Note: the PDK is modified. The flow below ran on IHP SG13G2 with a modified .lib file, in which the cells' delays, pin capacitances and power were randomly rescaled. The results are therefore not those of the original IHP SG13G2. The other PDK files (.lef, .gds, wire RC) are unchanged.

**src/rtl/shift_issue_stage.sv**
```systemverilog
// shift_issue_stage
//
// Issue stage for the R-type shift instructions (SLL/SRL/SRA and the
// variable forms SLLV/SRLV/SRAV). It decodes one instruction at a time and
// loads the operand registers that feed an external barrel shifter. On the
// cycle after that, it captures the shifter's combinational result and then
// holds it until the consumer takes it. An unsupported funct skips the
// shifter and delivers a zero result with the illegal flag set.
//
// Ports
//   clk        rising-edge clock
//   clrn       asynchronous active-low reset
//   in_valid   instruction operands present
//   in_ready   stage can accept an instruction (IDLE only)
//   funct      R-type function field
//   shamt      immediate shift amount
//   rs         register value; rs[4:0] is the variable shift amount
//   rt         value to be shifted
//   sh_d       registered operand to the barrel shifter
//   sh_sa      registered shift amount to the barrel shifter
//   sh_right   registered direction to the shifter (1 = right)
//   sh_arith   registered arithmetic select to the shifter
//   sh_in      combinational result returned by the barrel shifter
//   out_valid  result available (DONE only)
//   out_ready  consumer accepts the result
//   result     registered shift result
//   illegal    held result came from an unsupported funct
//   op_count   count of legal instructions accepted (wraps silently)

module shift_issue_stage (
    input  logic        clk,
    input  logic        clrn,
    input  logic        in_valid,
    output logic        in_ready,
    input  logic [5:0]  funct,
    input  logic [4:0]  shamt,
    input  logic [31:0] rs,
    input  logic [31:0] rt,
    output logic [31:0] sh_d,
    output logic [4:0]  sh_sa,
    output logic        sh_right,
    output logic        sh_arith,
    input  logic [31:0] sh_in,
    output logic        out_valid,
    input  logic        out_ready,
    output logic [31:0] result,
    output logic        illegal,
    output logic [15:0] op_count
);

    // One-hot encoding, so that in_ready and out_valid are plain flop bits.
    typedef enum logic [2:0] {
        StIdle  = 3'b001,
        StShift = 3'b010,
        StDone  = 3'b100
    } state_e;

    state_e      state_q, state_d;
    logic [31:0] sh_d_q, sh_d_d;
    logic [4:0]  sh_sa_q, sh_sa_d;
    logic        sh_right_q, sh_right_d;
    logic        sh_arith_q, sh_arith_d;
    logic [31:0] result_q, result_d;
    logic        illegal_q, illegal_d;
    logic [15:0] op_count_q, op_count_d;

    logic        dec_legal;
    logic        dec_right;
    logic        dec_arith;
    logic        dec_var;
    logic [4:0]  dec_sa;
    logic        accept;

    // Only rs[4:0] is a shift amount; the upper register bits are unused.
    logic        unused_rs_hi;
    assign unused_rs_hi = ^rs[31:5];

    // funct decode
    always_comb begin
        dec_legal = 1'b1;
        dec_right = 1'b0;
        dec_arith = 1'b0;
        dec_var   = 1'b0;
        case (funct)
            6'b000000: ;                                              // SLL
            6'b000010: dec_right = 1'b1;                              // SRL
            6'b000011: begin dec_right = 1'b1; dec_arith = 1'b1; end  // SRA
            6'b000100: dec_var = 1'b1;                                // SLLV
            6'b000110: begin dec_var = 1'b1; dec_right = 1'b1; end    // SRLV
            6'b000111: begin                                          // SRAV
                dec_var   = 1'b1;
                dec_right = 1'b1;
                dec_arith = 1'b1;
            end
            default:   dec_legal = 1'b0;
        endcase
        dec_sa = dec_var ? rs[4:0] : shamt;
    end

    assign accept = (state_q == StIdle) && in_valid;

    // State register
    always_ff @(posedge clk or negedge clrn) begin
        if (!clrn) begin
            state_q <= StIdle;
        end else begin
            state_q <= state_d;
        end
    end

    // Next-state logic
    always_comb begin
        state_d = state_q;
        unique case (state_q)
            StIdle:  if (in_valid) state_d = dec_legal ? StShift : StDone;
            StShift: state_d = StDone;
            StDone:  if (out_ready) state_d = StIdle;
            default: state_d = StIdle;
        endcase
    end

    // Datapath next-state: operands change only on an accept.
    always_comb begin
        sh_d_d     = sh_d_q;
        sh_sa_d    = sh_sa_q;
        sh_right_d = sh_right_q;
        sh_arith_d = sh_arith_q;
        result_d   = result_q;
        illegal_d  = illegal_q;
        op_count_d = op_count_q;
        if (accept) begin
            if (dec_legal) begin
                sh_d_d     = rt;
                sh_sa_d    = dec_sa;
                sh_right_d = dec_right;
                sh_arith_d = dec_arith;
                illegal_d  = 1'b0;
                op_count_d = op_count_q + 16'd1;
            end else begin
                // Shifter operands stay put so its output remains deterministic.
                illegal_d  = 1'b1;
                result_d   = 32'd0;
            end
        end else if (state_q == StShift) begin
            result_d = sh_in;
        end
    end

    // Datapath registers
    always_ff @(posedge clk or negedge clrn) begin
        if (!clrn) begin
            sh_d_q     <= 32'd0;
            sh_sa_q    <= 5'd0;
            sh_right_q <= 1'b0;
            sh_arith_q <= 1'b0;
            result_q   <= 32'd0;
            illegal_q  <= 1'b0;
            op_count_q <= 16'd0;
        end else begin
            sh_d_q     <= sh_d_d;
            sh_sa_q    <= sh_sa_d;
            sh_right_q <= sh_right_d;
            sh_arith_q <= sh_arith_d;
            result_q   <= result_d;
            illegal_q  <= illegal_d;
            op_count_q <= op_count_d;
        end
    end

    // Outputs: every one is a flop bit or flop word, no input feeds through.
    always_comb begin
        in_ready  = state_q[0];
        out_valid = state_q[2];
        sh_d      = sh_d_q;
        sh_sa     = sh_sa_q;
        sh_right  = sh_right_q;
        sh_arith  = sh_arith_q;
        result    = result_q;
        illegal   = illegal_q;
        op_count  = op_count_q;
    end

endmodule

```
**config.mk**
```make
export PLATFORM = ihp-sg13g2
export DESIGN_NAME = shift_issue_stage
export DESIGN_NICKNAME = d
export VERILOG_FILES = /design/src/rtl/shift_issue_stage.sv
export SDC_FILE = /design/constraint.sdc
export NUM_CORES = 1
export LEC_CHECK = 0
export ABC_AREA = 1
export BUFFER_PORTS_ARGS = -buffer_cell sg13g2_buf_4
export CAP_MARGIN = 20
export CORE_MARGIN = 18
export CORE_UTILIZATION = 52
export CTS_BUF_LIST = sg13g2_buf_2
export CTS_CLUSTER_DIAMETER = 40
export DETAILED_ROUTE_END_ITERATION = 10
export GPL_ROUTABILITY_DRIVEN = 0
export GPL_TIMING_DRIVEN = 1
export LIB_FILES = /design/modified/sg13g2_stdcell_typ_1p20V_25C.lib
export PLACE_DENSITY = 0.87
export REMOVE_ABC_BUFFERS = 1
export SLEW_MARGIN = 20
export SYNTH_ARGS = -nofsm -noshare
export SYNTH_HDL_FRONTEND = slang
export SYNTH_SLANG_ARGS = --single-unit
```
**constraint.sdc**
```tcl
create_clock -name clk -period 1.53 [get_ports clk]
set_input_delay 0.2295 -clock clk [delete_from_list [all_inputs] [get_ports clk]]
set_output_delay 0.2295 -clock clk [all_outputs]
set_load 0.02 [all_outputs]
```
**ihp-sg13g2_excerpts/config.mk**
```make
# Some lines of ihp-sg13g2/config.mk
# The design's config.mk overrides what is set with ?=.
export DONT_USE_CELLS += \
sg13g2_lgcp_1 \
sg13g2_sighold \
sg13g2_slgcp_1 \
sg13g2_dfrbp_2
export IO_PLACER_V ?= Metal2
export IO_PLACER_H ?= Metal3
export MIN_ROUTING_LAYER    ?= Metal2
export MAX_ROUTING_LAYER    ?= Metal5
```
**ihp-sg13g2_excerpts/tech.lef**
```lef
# Some lines of ihp-sg13g2/lef/sg13g2_tech.lef
LAYER Metal1
  TYPE ROUTING ;
  DIRECTION HORIZONTAL ;
  PITCH 0.42 ;
  WIDTH 0.16 ;
END Metal1
LAYER Metal2
  TYPE ROUTING ;
  DIRECTION VERTICAL ;
  PITCH 0.48 ;
  WIDTH 0.20 ;
END Metal2
LAYER Metal3
  TYPE ROUTING ;
  DIRECTION HORIZONTAL ;
  PITCH 0.42 ;
  WIDTH 0.20 ;
END Metal3
LAYER Metal4
  TYPE ROUTING ;
  DIRECTION VERTICAL ;
  PITCH 0.48 ;
  WIDTH 0.20 ;
END Metal4
LAYER Metal5
  TYPE ROUTING ;
  DIRECTION HORIZONTAL ;
  PITCH 0.42 ;
  WIDTH 0.20 ;
END Metal5
# Some lines of ihp-sg13g2/lef/sg13g2_stdcell.lef
SITE CoreSite
  CLASS CORE ;
  SIZE 0.48 BY 3.78 ;
END CoreSite
```
**ihp-sg13g2_excerpts/setRC.tcl**
```tcl
# Some lines of ihp-sg13g2/setRC.tcl
# Resistance in kohm and capacitance in pF, per um of wire. Final timing uses extracted values instead.
set_layer_rc -layer Metal2 -resistance 2.53519E-03 -capacitance 1.69121E-04
set_layer_rc -layer Metal3 -resistance 1.54329E-03 -capacitance 1.82832E-04
set_layer_rc -layer Metal4 -resistance 6.31424E-04 -capacitance 1.66454E-04
set_layer_rc -layer Metal5 -resistance 6.84051E-04 -capacitance 8.57431E-05
set_wire_rc -signal -resistance 2.07259E-03 -capacitance 1.73072E-04
set_wire_rc -clock -resistance 2.48603E-03 -capacitance 1.44812E-04
```
**ihp-sg13g2_excerpts/modified/cells.lib**
```liberty
/* Modified .lib (not the original IHP SG13G2 values) */
/* An excerpt, not the whole library; the values are the modified ones that the flow read. Cells:
   for some kinds of gate, the type with the most total area after synthesis (run 1). Some cells of
   the worst setup path after synthesis (run 1) are included. Some of that path's arcs have their
   delay table, with only the index points near the path's slews and loads. Of an arc's conditions,
   only those that set its delay on the path are kept. The other tables are samples, cut to their
   first index points. Everything else is left out. */
/* /design/modified/sg13g2_stdcell_typ_1p20V_25C.lib (modified) */
library (sg13g2_stdcell_typ_1p20V_25C) {
  delay_model : table_lookup;
  capacitive_load_unit (1,pf);
  leakage_power_unit : "1pW";
  time_unit : "1ns";
  voltage_unit : "1V";
  nom_voltage : 1.2;
  power_lut_template (POWER_7x7ds1) {
    variable_1 : input_transition_time;
    variable_2 : total_output_net_capacitance;
  }
  lu_table_template (TIMING_DELAY_7x7ds1) {
    variable_1 : input_net_transition;
    variable_2 : total_output_net_capacitance;
  }
  power_lut_template (passive_POWER_7x1ds1) {
    variable_1 : input_transition_time;
  }
  cell (sg13g2_a21oi_1) {
    area : 9.072;
    cell_leakage_power : 90.4368;
    pin (Y) {
      direction : "output";
      function : "!((A1*A2)+B1)";
      timing () {
        related_pin : "A1";
        timing_sense : negative_unate;
        timing_type : combinational;
        cell_rise (TIMING_DELAY_7x7ds1) {
          index_1 ("0.0186, 0.0966, 0.174");
          index_2 ("0.001, 0.0234");
          values ( \
            "0.0469102, 0.178703", \
            "0.0726478, 0.211162", \
            "0.0867366, 0.238452" \
          );
        }
      }
    }
    pin (A1) {
      direction : "input";
      capacitance : 0.00295364;
      rise_capacitance : 0.0029262;
      fall_capacitance : 0.00298108;
    }
    pin (A2) {
      direction : "input";
      capacitance : 0.0029885;
      rise_capacitance : 0.0030339;
      fall_capacitance : 0.0029431;
    }
    pin (B1) {
      direction : "input";
      capacitance : 0.00282072;
      rise_capacitance : 0.00288982;
      fall_capacitance : 0.00275163;
    }
  }
  cell (sg13g2_and3_1) {
    area : 12.7008;
    cell_leakage_power : 129.063;
    pin (X) {
      direction : "output";
      function : "(A*B*C)";
      timing () {
        related_pin : "A";
        timing_sense : positive_unate;
        timing_type : combinational;
        cell_rise (TIMING_DELAY_7x7ds1) {
          index_1 ("0.0186, 0.0966, 0.174");
          index_2 ("0.001, 0.0234, 0.039");
          values ( \
            "0.0782133, 0.143992, 0.18224", \
            "0.105879, 0.172102, 0.2106", \
            "0.126019, 0.193577, 0.232094" \
          );
        }
      }
    }
    pin (A) {
      direction : "input";
      capacitance : 0.00240893;
      rise_capacitance : 0.00240217;
      fall_capacitance : 0.00241569;
    }
    pin (B) {
      direction : "input";
      capacitance : 0.00238869;
      rise_capacitance : 0.0024287;
      fall_capacitance : 0.00234868;
    }
    pin (C) {
      direction : "input";
      capacitance : 0.00239636;
      rise_capacitance : 0.00244778;
      fall_capacitance : 0.00234493;
    }
  }
  cell (sg13g2_buf_1) {
    area : 7.2576;
    cell_leakage_power : 77.2219;
    pin (X) {
      direction : "output";
      function : "A";
      timing () {
        related_pin : "A";
        timing_sense : positive_unate;
        timing_type : combinational;
        cell_rise (TIMING_DELAY_7x7ds1) {
          index_1 ("0.0186, 0.0966");
          index_2 ("0.001, 0.0234, 0.039");
          values ( \
            "0.0447308, 0.103784, 0.143002", \
            "0.0746769, 0.134305, 0.173588" \
          );
        }
      }
    }
    pin (A) {
      direction : "input";
      capacitance : 0.00221812;
      rise_capacitance : 0.00224688;
      fall_capacitance : 0.00218937;
    }
  }
  cell (sg13g2_dfrbpq_1) {
    area : 48.9888;
    cell_leakage_power : 418.623;
    pin (Q) {
      direction : "output";
      function : "IQ";
      timing () {
        related_pin : "CLK";
        timing_sense : non_unate;
        timing_type : rising_edge;
        cell_rise (TIMING_DELAY_7x7ds1) {
          index_1 ("0.0186, 0.0966");
          index_2 ("0.001, 0.0234, 0.039");
          values ( \
            "0.184448, 0.261436, 0.312549", \
            "0.228782, 0.306448, 0.357698" \
          );
        }
      }
    }
    pin (CLK) {
      direction : "input";
      capacitance : 0.00254811;
      rise_capacitance : 0.0027318;
      fall_capacitance : 0.00233379;
      internal_power () {
        rise_power (passive_POWER_7x1ds1) {
          index_1 ("0.0186, 0.0966, 0.174");
          values ( \
            "0.0129248, 0.0124728, 0.0125037" \
          );
        }
      }
    }
    pin (D) {
      direction : "input";
      capacitance : 0.00130605;
      rise_capacitance : 0.00129677;
      fall_capacitance : 0.00131534;
    }
    pin (RESET_B) {
      direction : "input";
      capacitance : 0.00467973;
      rise_capacitance : 0.00468886;
      fall_capacitance : 0.00467211;
    }
    ff (IQ,IQN) {
      clear : "RESET_B'";
      clocked_on : "CLK";
      next_state : "D";
    }
  }
  cell (sg13g2_inv_1) {
    area : 5.4432;
    cell_leakage_power : 32.7617;
    pin (Y) {
      direction : "output";
      function : "!(A)";
      timing () {
        related_pin : "A";
        timing_sense : negative_unate;
        timing_type : combinational;
        cell_rise (TIMING_DELAY_7x7ds1) {
          index_1 ("0.0186, 0.0966");
          index_2 ("0.001, 0.0234, 0.039");
          values ( \
            "0.020976, 0.0865948, 0.1307", \
            "0.0406301, 0.129927, 0.175789" \
          );
        }
      }
      internal_power () {
        related_pin : "A";
        rise_power (POWER_7x7ds1) {
          index_1 ("0.0186, 0.0966, 0.174");
          index_2 ("0.001, 0.0234, 0.039");
          values ( \
            "0.00160947, 0.00206968, 0.00206335", \
            "0.001609, 0.0018135, 0.00189476", \
            "0.00180348, 0.00175446, 0.00180355" \
          );
        }
      }
    }
    pin (A) {
      direction : "input";
      capacitance : 0.0030395;
      rise_capacitance : 0.00309435;
      fall_capacitance : 0.00298465;
    }
  }
  cell (sg13g2_mux2_1) {
    area : 18.144;
    cell_leakage_power : 137.95;
    pin (X) {
      direction : "output";
      function : "(!S*A0)+(S*A1)";
      timing () {
        related_pin : "A0";
        timing_sense : positive_unate;
        timing_type : combinational;
        cell_rise (TIMING_DELAY_7x7ds1) {
          index_1 ("0.0186, 0.0966");
          index_2 ("0.001, 0.0234, 0.039");
          values ( \
            "0.0575442, 0.108982, 0.141314", \
            "0.0834113, 0.135091, 0.167494" \
          );
        }
      }
      internal_power () {
        related_pin : "S";
        rise_power (POWER_7x7ds1) {
          index_1 ("0.0186, 0.0966, 0.174");
          index_2 ("0.001, 0.0234, 0.039");
          values ( \
            "0.0141598, 0.0147535, 0.0147964", \
            "0.0140173, 0.0145809, 0.014672", \
            "0.0139686, 0.0144218, 0.0145179" \
          );
        }
      }
    }
    pin (A0) {
      direction : "input";
      capacitance : 0.00297519;
      rise_capacitance : 0.00302062;
      fall_capacitance : 0.00292975;
    }
    pin (A1) {
      direction : "input";
      capacitance : 0.00308653;
      rise_capacitance : 0.00313178;
      fall_capacitance : 0.00304128;
    }
    pin (S) {
      direction : "input";
      capacitance : 0.00540383;
      rise_capacitance : 0.00545335;
      fall_capacitance : 0.00535431;
    }
  }
  cell (sg13g2_nand2_1) {
    area : 7.2576;
    cell_leakage_power : 46.31;
    pin (Y) {
      direction : "output";
      function : "!(A*B)";
      timing () {
        related_pin : "A";
        timing_sense : negative_unate;
        timing_type : combinational;
        cell_fall (TIMING_DELAY_7x7ds1) {
          index_1 ("0.0186, 0.0966, 0.174");
          index_2 ("0.001, 0.0234");
          values ( \
            "0.0310538, 0.127866", \
            "0.0545191, 0.170567", \
            "0.0677459, 0.207234" \
          );
        }
      }
    }
    pin (A) {
      direction : "input";
      capacitance : 0.00300137;
      rise_capacitance : 0.00304475;
      fall_capacitance : 0.00295799;
    }
    pin (B) {
      direction : "input";
      capacitance : 0.00309724;
      rise_capacitance : 0.00321987;
      fall_capacitance : 0.00297461;
    }
  }
  cell (sg13g2_nor3_1) {
    area : 9.072;
    cell_leakage_power : 66.5589;
    pin (Y) {
      direction : "output";
      function : "!(A+B+C)";
    }
    pin (A) {
      direction : "input";
      capacitance : 0.0030712;
      rise_capacitance : 0.00302953;
      fall_capacitance : 0.00311286;
    }
    pin (B) {
      direction : "input";
      capacitance : 0.00308271;
      rise_capacitance : 0.0030729;
      fall_capacitance : 0.00309252;
    }
    pin (C) {
      direction : "input";
      capacitance : 0.00295674;
      rise_capacitance : 0.0030357;
      fall_capacitance : 0.00287777;
    }
  }
  cell (sg13g2_nor4_1) {
    area : 10.8864;
    pin (Y) {
      direction : "output";
      function : "!(A+B+C+D)";
      timing () {
        related_pin : "C";
        timing_sense : negative_unate;
        timing_type : combinational;
        cell_rise (TIMING_DELAY_7x7ds1) {
          index_1 ("0.0186, 0.0966");
          index_2 ("0.001, 0.0234");
          values ( \
            "0.0732235, 0.273411", \
            "0.0911745, 0.29279" \
          );
        }
      }
      timing () {
        related_pin : "D";
        timing_sense : negative_unate;
        timing_type : combinational;
        cell_rise (TIMING_DELAY_7x7ds1) {
          index_1 ("0.0186, 0.0966, 0.174");
          index_2 ("0.001, 0.0234");
          values ( \
            "0.0534618, 0.255513", \
            "0.0718053, 0.27462", \
            "0.0860528, 0.294947" \
          );
        }
      }
    }
    pin (A) {
      direction : "input";
      capacitance : 0.00304648;
      rise_capacitance : 0.00301145;
      fall_capacitance : 0.00308151;
    }
    pin (B) {
      direction : "input";
      capacitance : 0.00306306;
      rise_capacitance : 0.00305375;
      fall_capacitance : 0.00307236;
    }
    pin (C) {
      direction : "input";
      capacitance : 0.00303178;
      rise_capacitance : 0.00304589;
      fall_capacitance : 0.00301765;
    }
    pin (D) {
      direction : "input";
      capacitance : 0.00288924;
      rise_capacitance : 0.00298295;
      fall_capacitance : 0.00279554;
    }
  }
  cell (sg13g2_o21ai_1) {
    area : 9.072;
    cell_leakage_power : 131.706;
    pin (Y) {
      direction : "output";
      function : "!((A1+A2)*B1)";
      timing () {
        related_pin : "A1";
        timing_sense : negative_unate;
        timing_type : combinational;
        cell_rise (TIMING_DELAY_7x7ds1) {
          index_1 ("0.0186, 0.0966");
          index_2 ("0.001, 0.0234");
          values ( \
            "0.0782046, 0.261644", \
            "0.111558, 0.299557" \
          );
        }
      }
    }
    pin (A1) {
      direction : "input";
      capacitance : 0.00286582;
      rise_capacitance : 0.00294455;
      fall_capacitance : 0.00278708;
    }
    pin (A2) {
      direction : "input";
      capacitance : 0.00283951;
      rise_capacitance : 0.00299841;
      fall_capacitance : 0.00268061;
    }
    pin (B1) {
      direction : "input";
      capacitance : 0.00272819;
      rise_capacitance : 0.00280468;
      fall_capacitance : 0.00265169;
    }
  }
  cell (sg13g2_or2_1) {
    area : 9.072;
    cell_leakage_power : 102.257;
    pin (X) {
      direction : "output";
      function : "(A+B)";
      timing () {
        related_pin : "A";
        timing_sense : positive_unate;
        timing_type : combinational;
        cell_rise (TIMING_DELAY_7x7ds1) {
          index_1 ("0.0186, 0.0966, 0.174");
          index_2 ("0.001, 0.0234, 0.039");
          values ( \
            "0.0603124, 0.130905, 0.177378", \
            "0.100078, 0.17123, 0.21776", \
            "0.125722, 0.197804, 0.244291" \
          );
        }
      }
    }
    pin (A) {
      direction : "input";
      capacitance : 0.00251812;
      rise_capacitance : 0.00250849;
      fall_capacitance : 0.00252775;
    }
    pin (B) {
      direction : "input";
      capacitance : 0.00234306;
      rise_capacitance : 0.00239594;
      fall_capacitance : 0.00229018;
    }
  }
  cell (sg13g2_xnor2_1) {
    area : 14.5152;
    cell_leakage_power : 177.238;
    pin (Y) {
      direction : "output";
      function : "!(A^B)";
      timing () {
        related_pin : "B";
        timing_sense : positive_unate;
        timing_type : combinational;
        when : "A";
        cell_rise (TIMING_DELAY_7x7ds1) {
          index_1 ("0.0186, 0.0966, 0.174");
          index_2 ("0.001, 0.0234");
          values ( \
            "0.0449275, 0.0890314", \
            "0.0662185, 0.111317", \
            "0.0803081, 0.125997" \
          );
        }
      }
    }
    pin (A) {
      direction : "input";
      capacitance : 0.00702724;
      rise_capacitance : 0.00706873;
      fall_capacitance : 0.00698575;
    }
    pin (B) {
      direction : "input";
      capacitance : 0.00636039;
      rise_capacitance : 0.00638701;
      fall_capacitance : 0.00633376;
    }
  }
}
```
Results with the modified .lib:
# Yosys cells after proc, flatten, opt, wreduce, memory -nomap -nowiden
# Index checks and enable logic that the tools add are counted.
# word_totals
inputBits,111
wordCells,43
out_inout_bits,90
reg_bits,91
# op_classes
reduce_logical,10
add_sub_neg,1
n_eq_ne,11
muxes,13
# ops
operator,count
$mux 32,3
$eq 6x3->1 const B,3
$add 16x1->16 const B,1
$eq 6x2->1 const B,2
$mux 3,3
$pmux 3 s3,1
$logic_not 6->1,1
$ne 2x2->1 const B,3
$reduce_and 2->1,3
$reduce_or 6->1,1
$mux 1,5
$mux 5,1
$reduce_or 4->1,1
$eq 3x1->1 const B,1
$eq 3x2->1 const B,1
$eq 3x3->1 const B,1
$reduce_or 3->1,1
$reduce_bool 2->1,1
$reduce_or 2->1,1
$logic_and 1x1->1,1

# Longest topological paths before layout
# Gate-level depths: netlist (run 1).
# logic_depth
word_depth,6
ltp_mapped,11
ltp_nobuf,10

# Worst setup path before layout (run 1)
# Ideal clock, no wire load.
# synth_path
kind,reg-to-reg
start,"register op_count_q[2], in the netlist op_count[2]"
end,"register op_count_q[14], in the netlist op_count[14]"
path_stages_with_launch,8
slack_ns,0.399
arrival_time_ns,0.986
synth_period_minus_slack_ns,1.131
n_path_buf,0
t_required_ns,1.386
setup_time_ns,0.144
cell_sequence,dfrbpq_1 nand2_1 nor4_1 nand2_1 nor4_1 nand2_1 nor4_1 xnor2_1
# synth_between
elab_chain_len,1
# synth_lines
item,line_no,source
from (decl),65,"logic [15:0] op_count_q, op_count_d;"
from (signal assigned),166,op_count_q <= op_count_d;
$add 16x1->16,138,op_count_d = op_count_q + 16'd1;
# Every way passes these cells.
# A chain may end at the register's enable or synchronous reset.

# Worst setup path in the final report (run 1)
# layout_path
start,register state_q[2]
end,"register result_q[11], in the netlist result[11]"
# layout_between
elab_chain_len,4
word_cells_on_any_way,7
cone_classes,eq/ne: 3; mux: 1; reduce/logical: 3
# layout_lines
item,line_no,source
from (decl),58,"state_e state_q, state_d;"
from (signal assigned),105,state_q <= StIdle;
from (signal assigned),107,state_q <= state_d;
$eq 3x1->1,100,assign accept = (state_q == StIdle) && in_valid;
$logic_and 1x1->1,100,
$ne 2x2->1 (no line) / $reduce_bool 2->1 (equally long branches),n/a,
$reduce_and 2->1 (no line),n/a,
to (signal assigned),164,result_q <= result_d;
to (decl),63,"logic [31:0] result_q, result_d;"
# Several ways; a longest one is shown, not always the timed one.

# Use of the excerpt's cells after synthesis (run 1)
# synth_cells_by_type
lib_cell,count,total_area_um2
dfrbpq_1,91,4458.0
mux2_1,32,580.6
inv_1,95,517.1
a21oi_1,41,372.0
nor3_1,37,335.7
xnor2_1,13,188.7
o21ai_1,11,99.8
buf_1,9,65.3
nand2_1,8,58.1
nor4_1,4,43.5
and3_1,1,12.7
or2_1,1,9.1
types not in the excerpt (13),26,283.0
total,369,7023.5

# Cell delays on the worst setup path before layout (run 1)
# Ideal clock, no wire load.
# synth_launch
kind,reg-to-reg
launch_clock_arrival_ns,0.0000
# synth_path_arcs
lib_cell,pins,edge_in_out,input_transition_ns,fanout,load_cap_pF,arc_delay_ns
dfrbpq_1,CLK->Q,rise->rise,0.0000,4,0.0332,0.2826
nand2_1,A->Y,rise->fall,0.1677,3,0.0092,0.1173
nor4_1,C->Y,fall->rise,0.0910,1,0.0030,0.1083
nand2_1,A->Y,rise->fall,0.0913,1,0.0028,0.0621
nor4_1,D->Y,fall->rise,0.0479,2,0.0061,0.1063
nand2_1,A->Y,rise->fall,0.1240,4,0.0114,0.1168
nor4_1,D->Y,fall->rise,0.0941,1,0.0064,0.1200
xnor2_1,B->Y,rise->rise,0.1304,1,0.0013,0.0730
# synth_path_end
arrival_time_ns,0.9864
t_required_ns,1.3858
slack_ns,0.3994

Results with the modified .lib:
==> results of run 1 <==
worst paths after layout:
| kind | startpoint | end | slack [ps] | cells past startpoint |
|---|---|---|---|---|
| max | state_q[2] | result[11] | 190 | 9 |
| min | rt[3] | sh_d[3] | 100 | 2 |
| min reg2reg | op_count[9] | op_count[9] | 320 | 1 |
| min in group asynchronous | clrn | sh_d[14] | 160 | 1 |
| max in group asynchronous | clrn | result[20] | 920 | 3 |
| max reg2reg | state_q[2] | result[11] | 190 | 9 |
final cells by class:
class                   count  area [um^2]  area share [%]
flip-flops and latches     91         4460            45.0
repair buffers            214         2830            28.5
multi-input cells         166         1900            19.2
inverters                  96          524            5.29
clock buffers              22          200            2.01
layer usage:
metal / share of wire (%) / routed length, um / global-route usage (%)
Metal2: 50 / 7600 / 21.9
Metal5: 0 / 0 / 0
Metal3: 49 / 7490 / 15.8
Metal4: 1.2 / 189 / 0
per-stage QoR:
step,setup WS [ps],total power [mW],TNS (ps)
2_1_floorplan,-707,6.85,-24840
3_3_place_gp,210,8.70,0
3_5_place_dp,131,8.79,0
4_1_cts,166,9.58,0
5_1_grt,28.6,9.90,0
6_report,189,9.51,0
kinds of logic (layout without fill, tap and decap cells):
family          count (synthesis)  after routing  share of synthesized area, %
compound gates                 53             53                          6.87
flops                          91             91                          63.5
buf+inv                       112            332                          9.51
simple gates                   66             66                          8.78
mux                            32             32                          8.27
xor+xnor                       15             15                          3.10
sequential cells by signal, summed over array words and instances (netlist names):
name,flops
result,32
sh_arith,1
op_count,16
sh_sa,5
state_q,3
sh_right,1
illegal,1
sh_d,32
power groups by stage:
stage	logic (mW)	registers, mW	clock network [mW]
3_5_place_dp	3.14	5.65	0
3_3_place_gp	3.07	5.63	0
6_report	3.10	5.59	0.823
5_1_grt	3.30	5.67	0.927
4_1_cts	3.14	5.60	0.838
2_1_floorplan	0.751	6.10	0
worst register-to-register path, delay by kind of cell, from the launching register on:
| kind | cells | stage delay [ps] |
|---|---|---|
| and+or+nand+nor | 3 | 290 |
| buffers and inverters | 5 | 580 |
| AOI/OAI and AO/OA | 1 | 90 |
| DFF | 1 | 260 |
synthesized netlist by cell type:
cell type,count
a21oi_1,41
a22oi_1,1
and3_1,1
buf_1,9
buf_2,6
buf_8,1
dfrbpq_1,91
inv_1,95
inv_2,1
mux2_1,32
nand2_1,8
nand2_2,4
nand3_1,1
nand3b_1,1
nor2_1,3
nor2_2,3
nor2b_1,1
nor2b_2,1
nor3_1,37
nor3_2,1
nor4_1,4
o21ai_1,11
or2_1,1
xnor2_1,13
xor2_1,2
==> run metrics, run 1 <==
most frequent cells in the layout=buf_4 (173), inv_1 (95), dfrbpq_1 (91); Yosys cell types=25; number of synthesis warnings=1; DIE WIDTH=152 um; Synth-to-Final Area Change=41.1%; sequential share of the synthesized area=63.5%; clock slew at reported path FFs=60 ps; outcome=complete, but fails checks; Hold WC Path Type=in -> reg; VDD IR-drop max=21100 uV; min Tclk post-route=1340 ps; CTS max path bufs=2; # hold bufs at CTS=0; row count=30; Critical Path AT=1490 ps; Logic pwr share=32.6%; fraction of layout cells with a size suffix above 1=35.3%; I/O pin cnt=201; commonest non-fill, non-tap cell in the layout=buf_4; max-fanout violation count=1; total number of vias=3008; CP max-delay cell=dfrbpq_1; Core Region=0.0131 mm^2; delay-heaviest family, CP=buffers and inverters; root buf cell=buf_2; Reg power frac=58.7%; worst skew pair latency=290 ps; clock power share=8.7%; Layout Nets=697; Finished Layout Cells=589; Die H=152 um; Routed Antenna Nets=0; Synth top area share=63.5%; CP Capture Type=register; post-synth top area cell=dfrbpq_1; # diodes=0; Period Utilization, post-route=87.6%; RSZ-0062 raised after global routing=false; vias per inst=5.11; grt total ovfl=0; Critical Path Source Type=register; NetSw=2.07 mW; Pre-Repair DR Iteration Count=4; Placed Cells=567; first-pass GRT wire length=23.8 mm; Synth Register Bits=91; CTS Buf Count=17; Pwr per Cell Area=960 mW/mm^2; tap cells=0; hpwl dp=13.0 mm; Num Clock Sinks=91; Hold Violations, Final=0; Post-Route Utilization=75.5%; Slew @ Worst Pin=262 ps; worst-path fanout max=8; fin. max-slew vios=0; Peak Freq=0.746 GHz; filler instances=522; CTS tree=built; CP max stage delay=260 ps; Placed Area=0.00971 mm^2; setup bufs post-CTS=0; max-cap viol count=0; H-tree Lvls=4; Leak=222 nW; First DRT Iteration DRCs=123; initial core utilization=53.5%; top cells by area, synth=dfrbpq_1 (63%), mux2_1 (8.3%), inv_1 (7.4%), a21oi_1 (5.3%), nor3_1 (4.8%); DRC Markers=0; final setup vio count=0; vias in the first global route=3379; Slew Limit Headroom=89.5%; Tot GR Track Use=9.24%; Synth Instances=369; post_cts resized=0; cell internal pwr=7.44 mW; Clock Skew=9.56 ps; Synth Cell Area=0.00702 mm^2; critical path class=reg -> reg; cell breakdown of the critical path=nor3_1, nand2_2, inv_2, buf_1, buf_1, buf_1, nor3_1, a21oi_1, inv_1; Final Cell Area=0.00991 mm^2; Most common cell on crit path=buf_1; Detailed Route WL=15.3 mm; CP bufs+invs=5; post-DR wirelength/cell=25.9 um; failing checks=fanout limit; Avg Cell Area, Syn=19.0 um^2; worst hold margin=97.8 ps; largest net degree at the start of global routing=17; Sw Share=21.8%; Die Area=0.0232 mm^2; initial antenna violation count=0; PortBufs=173; Worst Path Required=1680 ps
Note: power is estimated with default switching activity, not from simulation.
==> run 2: changes to the inputs <==
--- a/config.mk
+++ b/config.mk
@@ -9,14 +9,14 @@
 export BUFFER_PORTS_ARGS = -buffer_cell sg13g2_buf_4
 export CAP_MARGIN = 20
 export CORE_MARGIN = 18
-export CORE_UTILIZATION = 52
+export CORE_UTILIZATION = 44
 export CTS_BUF_LIST = sg13g2_buf_2
 export CTS_CLUSTER_DIAMETER = 40
 export DETAILED_ROUTE_END_ITERATION = 10
 export GPL_ROUTABILITY_DRIVEN = 0
 export GPL_TIMING_DRIVEN = 1
 export LIB_FILES = /design/modified/sg13g2_stdcell_typ_1p20V_25C.lib
-export PLACE_DENSITY = 0.87
+export PLACE_DENSITY = 0.78
 export REMOVE_ABC_BUFFERS = 1
 export SLEW_MARGIN = 20
 export SYNTH_ARGS = -nofsm -noshare
==> constraint.sdc (replaced) <==
create_clock -name clk -period 1.2 [get_ports clk]
set_input_delay 0.18 -clock clk [delete_from_list [all_inputs] [get_ports clk]]
set_output_delay 0.18 -clock clk [all_outputs]
set_load 0.02 [all_outputs]
Results with the modified .lib:
==> run 2 against run 1 <==
Against the previous run: the flow still finishes with violations (fanout limit); critical path depth fell by 1; utilization fell by 7.1 points; flip-flop and latch count did not move.
==> run metrics, run 2 (synthesis gave the netlist of run 1 again) <==
clock power share=8.7% (about the same); root buf cell=buf_2; Layout Nets=746 (+7.0%); Critical Path Source Type=register; H-tree Lvls=4 (unchanged); Leak=321 nW (+45%); outcome=complete, but fails checks; first-pass GRT wire length=23.9 mm (+0.27%); largest net degree at the start of global routing=17 (unchanged); Core Region=0.0157 mm^2 (+20%); fin. max-slew vios=0 (unchanged); final setup margin=77.2 ps (-112 ps); worst skew pair latency=300 ps (about the same); Peak Freq=0.891 GHz (+19%); Post-Route Utilization=68.5% (-7.1 points); Finished Layout Cells=638 (+8.3%); Slew Limit Headroom=89.2% (-0.37 points); grt total ovfl=0 (unchanged); commonest non-fill, non-tap cell in the layout=buf_4; CP Capture Type=register; Sw Share=21.9% (+0.15 points); Hold WC Path Type=in -> reg; Placed Cells=581 (+2.5%); clock slew at reported path FFs=60 ps (about the same); final setup vio count=0 (unchanged); worst-path fanout max=5 (-3); vias per inst=5.19 (+1.7%); Detailed Route WL=17.3 mm (+13%); fraction of layout cells with a size suffix above 1=36.7% (+1.4 points); max-cap viol count=0 (unchanged); initial core utilization=44.8% (-8.8 points); # diodes=0 (unchanged); failing checks=fanout limit; CTS Buf Count=17 (unchanged); Pre-Repair DR Iteration Count=4 (unchanged); Reg power frac=57.3% (-1.4 points); tap cells=0 (unchanged); vias in the first global route=3500 (+3.6%); max-fanout violation count=1 (unchanged); Slew @ Worst Pin=272 ps (+9.19 ps); cell internal pwr=9.70 mW (+30%); Routed Antenna Nets=0 (unchanged); CTS tree=built; NetSw=2.73 mW (+32%); post-DR wirelength/cell=27.1 um (+4.5%); First DRT Iteration DRCs=132 (+7.3%); Die Area=0.0264 mm^2 (+14%); min Tclk post-route=1120 ps (-218 ps); worst hold margin=78.5 ps (-19.3 ps); row count=33 (+10%); dpl ws=-3.87 ps (-135 ps); Placed Area=0.00992 mm^2 (+2.2%); I/O pin cnt=201 (unchanged); PortBufs=173 (unchanged); Die H=162 um (+6.7%); most frequent cells in the layout=buf_4 (176), inv_1 (95), dfrbpq_1 (88); initial antenna violation count=0 (unchanged); Pwr per Cell Area=1160 mW/mm^2 (+21%); VDD IR-drop max=15200 uV (-28%); Logic pwr share=34.0% (+1.4 points); Hold Violations, Final=0 (unchanged); CTS max path bufs=2 (unchanged); Tot GR Track Use=8.22% (-1.0 points); critical path class=reg -> reg; DIE WIDTH=162 um (+6.7%); Clock Skew=5.31 ps (-4.25 ps); DRC Markers=0 (unchanged); total number of vias=3314 (+10%); Num Clock Sinks=91 (unchanged); setup TNS=0 ps (unchanged); Synth-to-Final Area Change=52.9%; Worst Path Required=1340 ps (-340 ps); hpwl dp=13.1 mm (+0.92%); Final Cell Area=0.0107 mm^2 (+8.4%); Period Utilization, post-route=93.6% (+5.9 points); Critical Path AT=1260 ps (-230 ps); Tot Pwr=12.4 mW (+31%)
==> run 2: worst paths after layout <==
check	cells after the start	start	endpoint	slack [ps]
hold reg to reg	1	op_count[9]	op_count[9]	330
setup / recovery	8	state_q[0]	sh_sa[1]	80
min in group asynchronous	1	clrn	sh_d[0]	100
max in group asynchronous	3	clrn	sh_d[29]	720
hold / removal	3	funct[0]	sh_arith	80
setup reg to reg	8	state_q[0]	sh_sa[1]	80
==> run 2: power by group through the flow <==
stage | Sequential [mW] | Clock [mW] | Combinational [mW]
floorplan | 7.77 | 0 | 0.958
global placement | 7.16 | 0 | 4.07
detailed placement | 7.17 | 0 | 4.17
CTS | 7.11 | 1.12 | 4.15
global route | 7.21 | 1.24 | 4.47
finish | 7.13 | 1.08 | 4.22
==> run 2: what timing repair did <==
item | CTS | global route
cloned | 0 | 0
endpoints found under the setup margin | 1 | 71
hold buffers | 0 | 32
endpoints found under the hold margin | 0 | 32
pin swaps | 0 | 3
setup buffers | 0 | 3
gates resized for setup | 2 | 11
==> run 2: per-layer routing <==
layer | global-route usage, % | part of all wire, % | wire length, um
Metal5 | 0 | 0 | 0
Metal4 | 0.0346 | 1.6 | 271
Metal2 | 19.2 | 53 | 9130
Metal3 | 14.2 | 46 | 7900
==> run 2: final cells by class <==
cell class / count / area, um^2
Fill cell: 684 / 4950
Sequential cell: 91 / 4460
Inverter: 96 / 524
Multi-Input combinational cell: 166 / 1960
Timing Repair Buffer: 263 / 3590
Clock buffer: 22 / 200
==> run 2: worst max-delay path, stage by stage (launching register included) <==
cell	delay (ps)
dfrbpq_2	250
nor3_2	80
nand2_2	100
nor2_2	100
inv_1	70
buf_1	110
a21oi_1	110
o21ai_1	100
o21ai_1	60
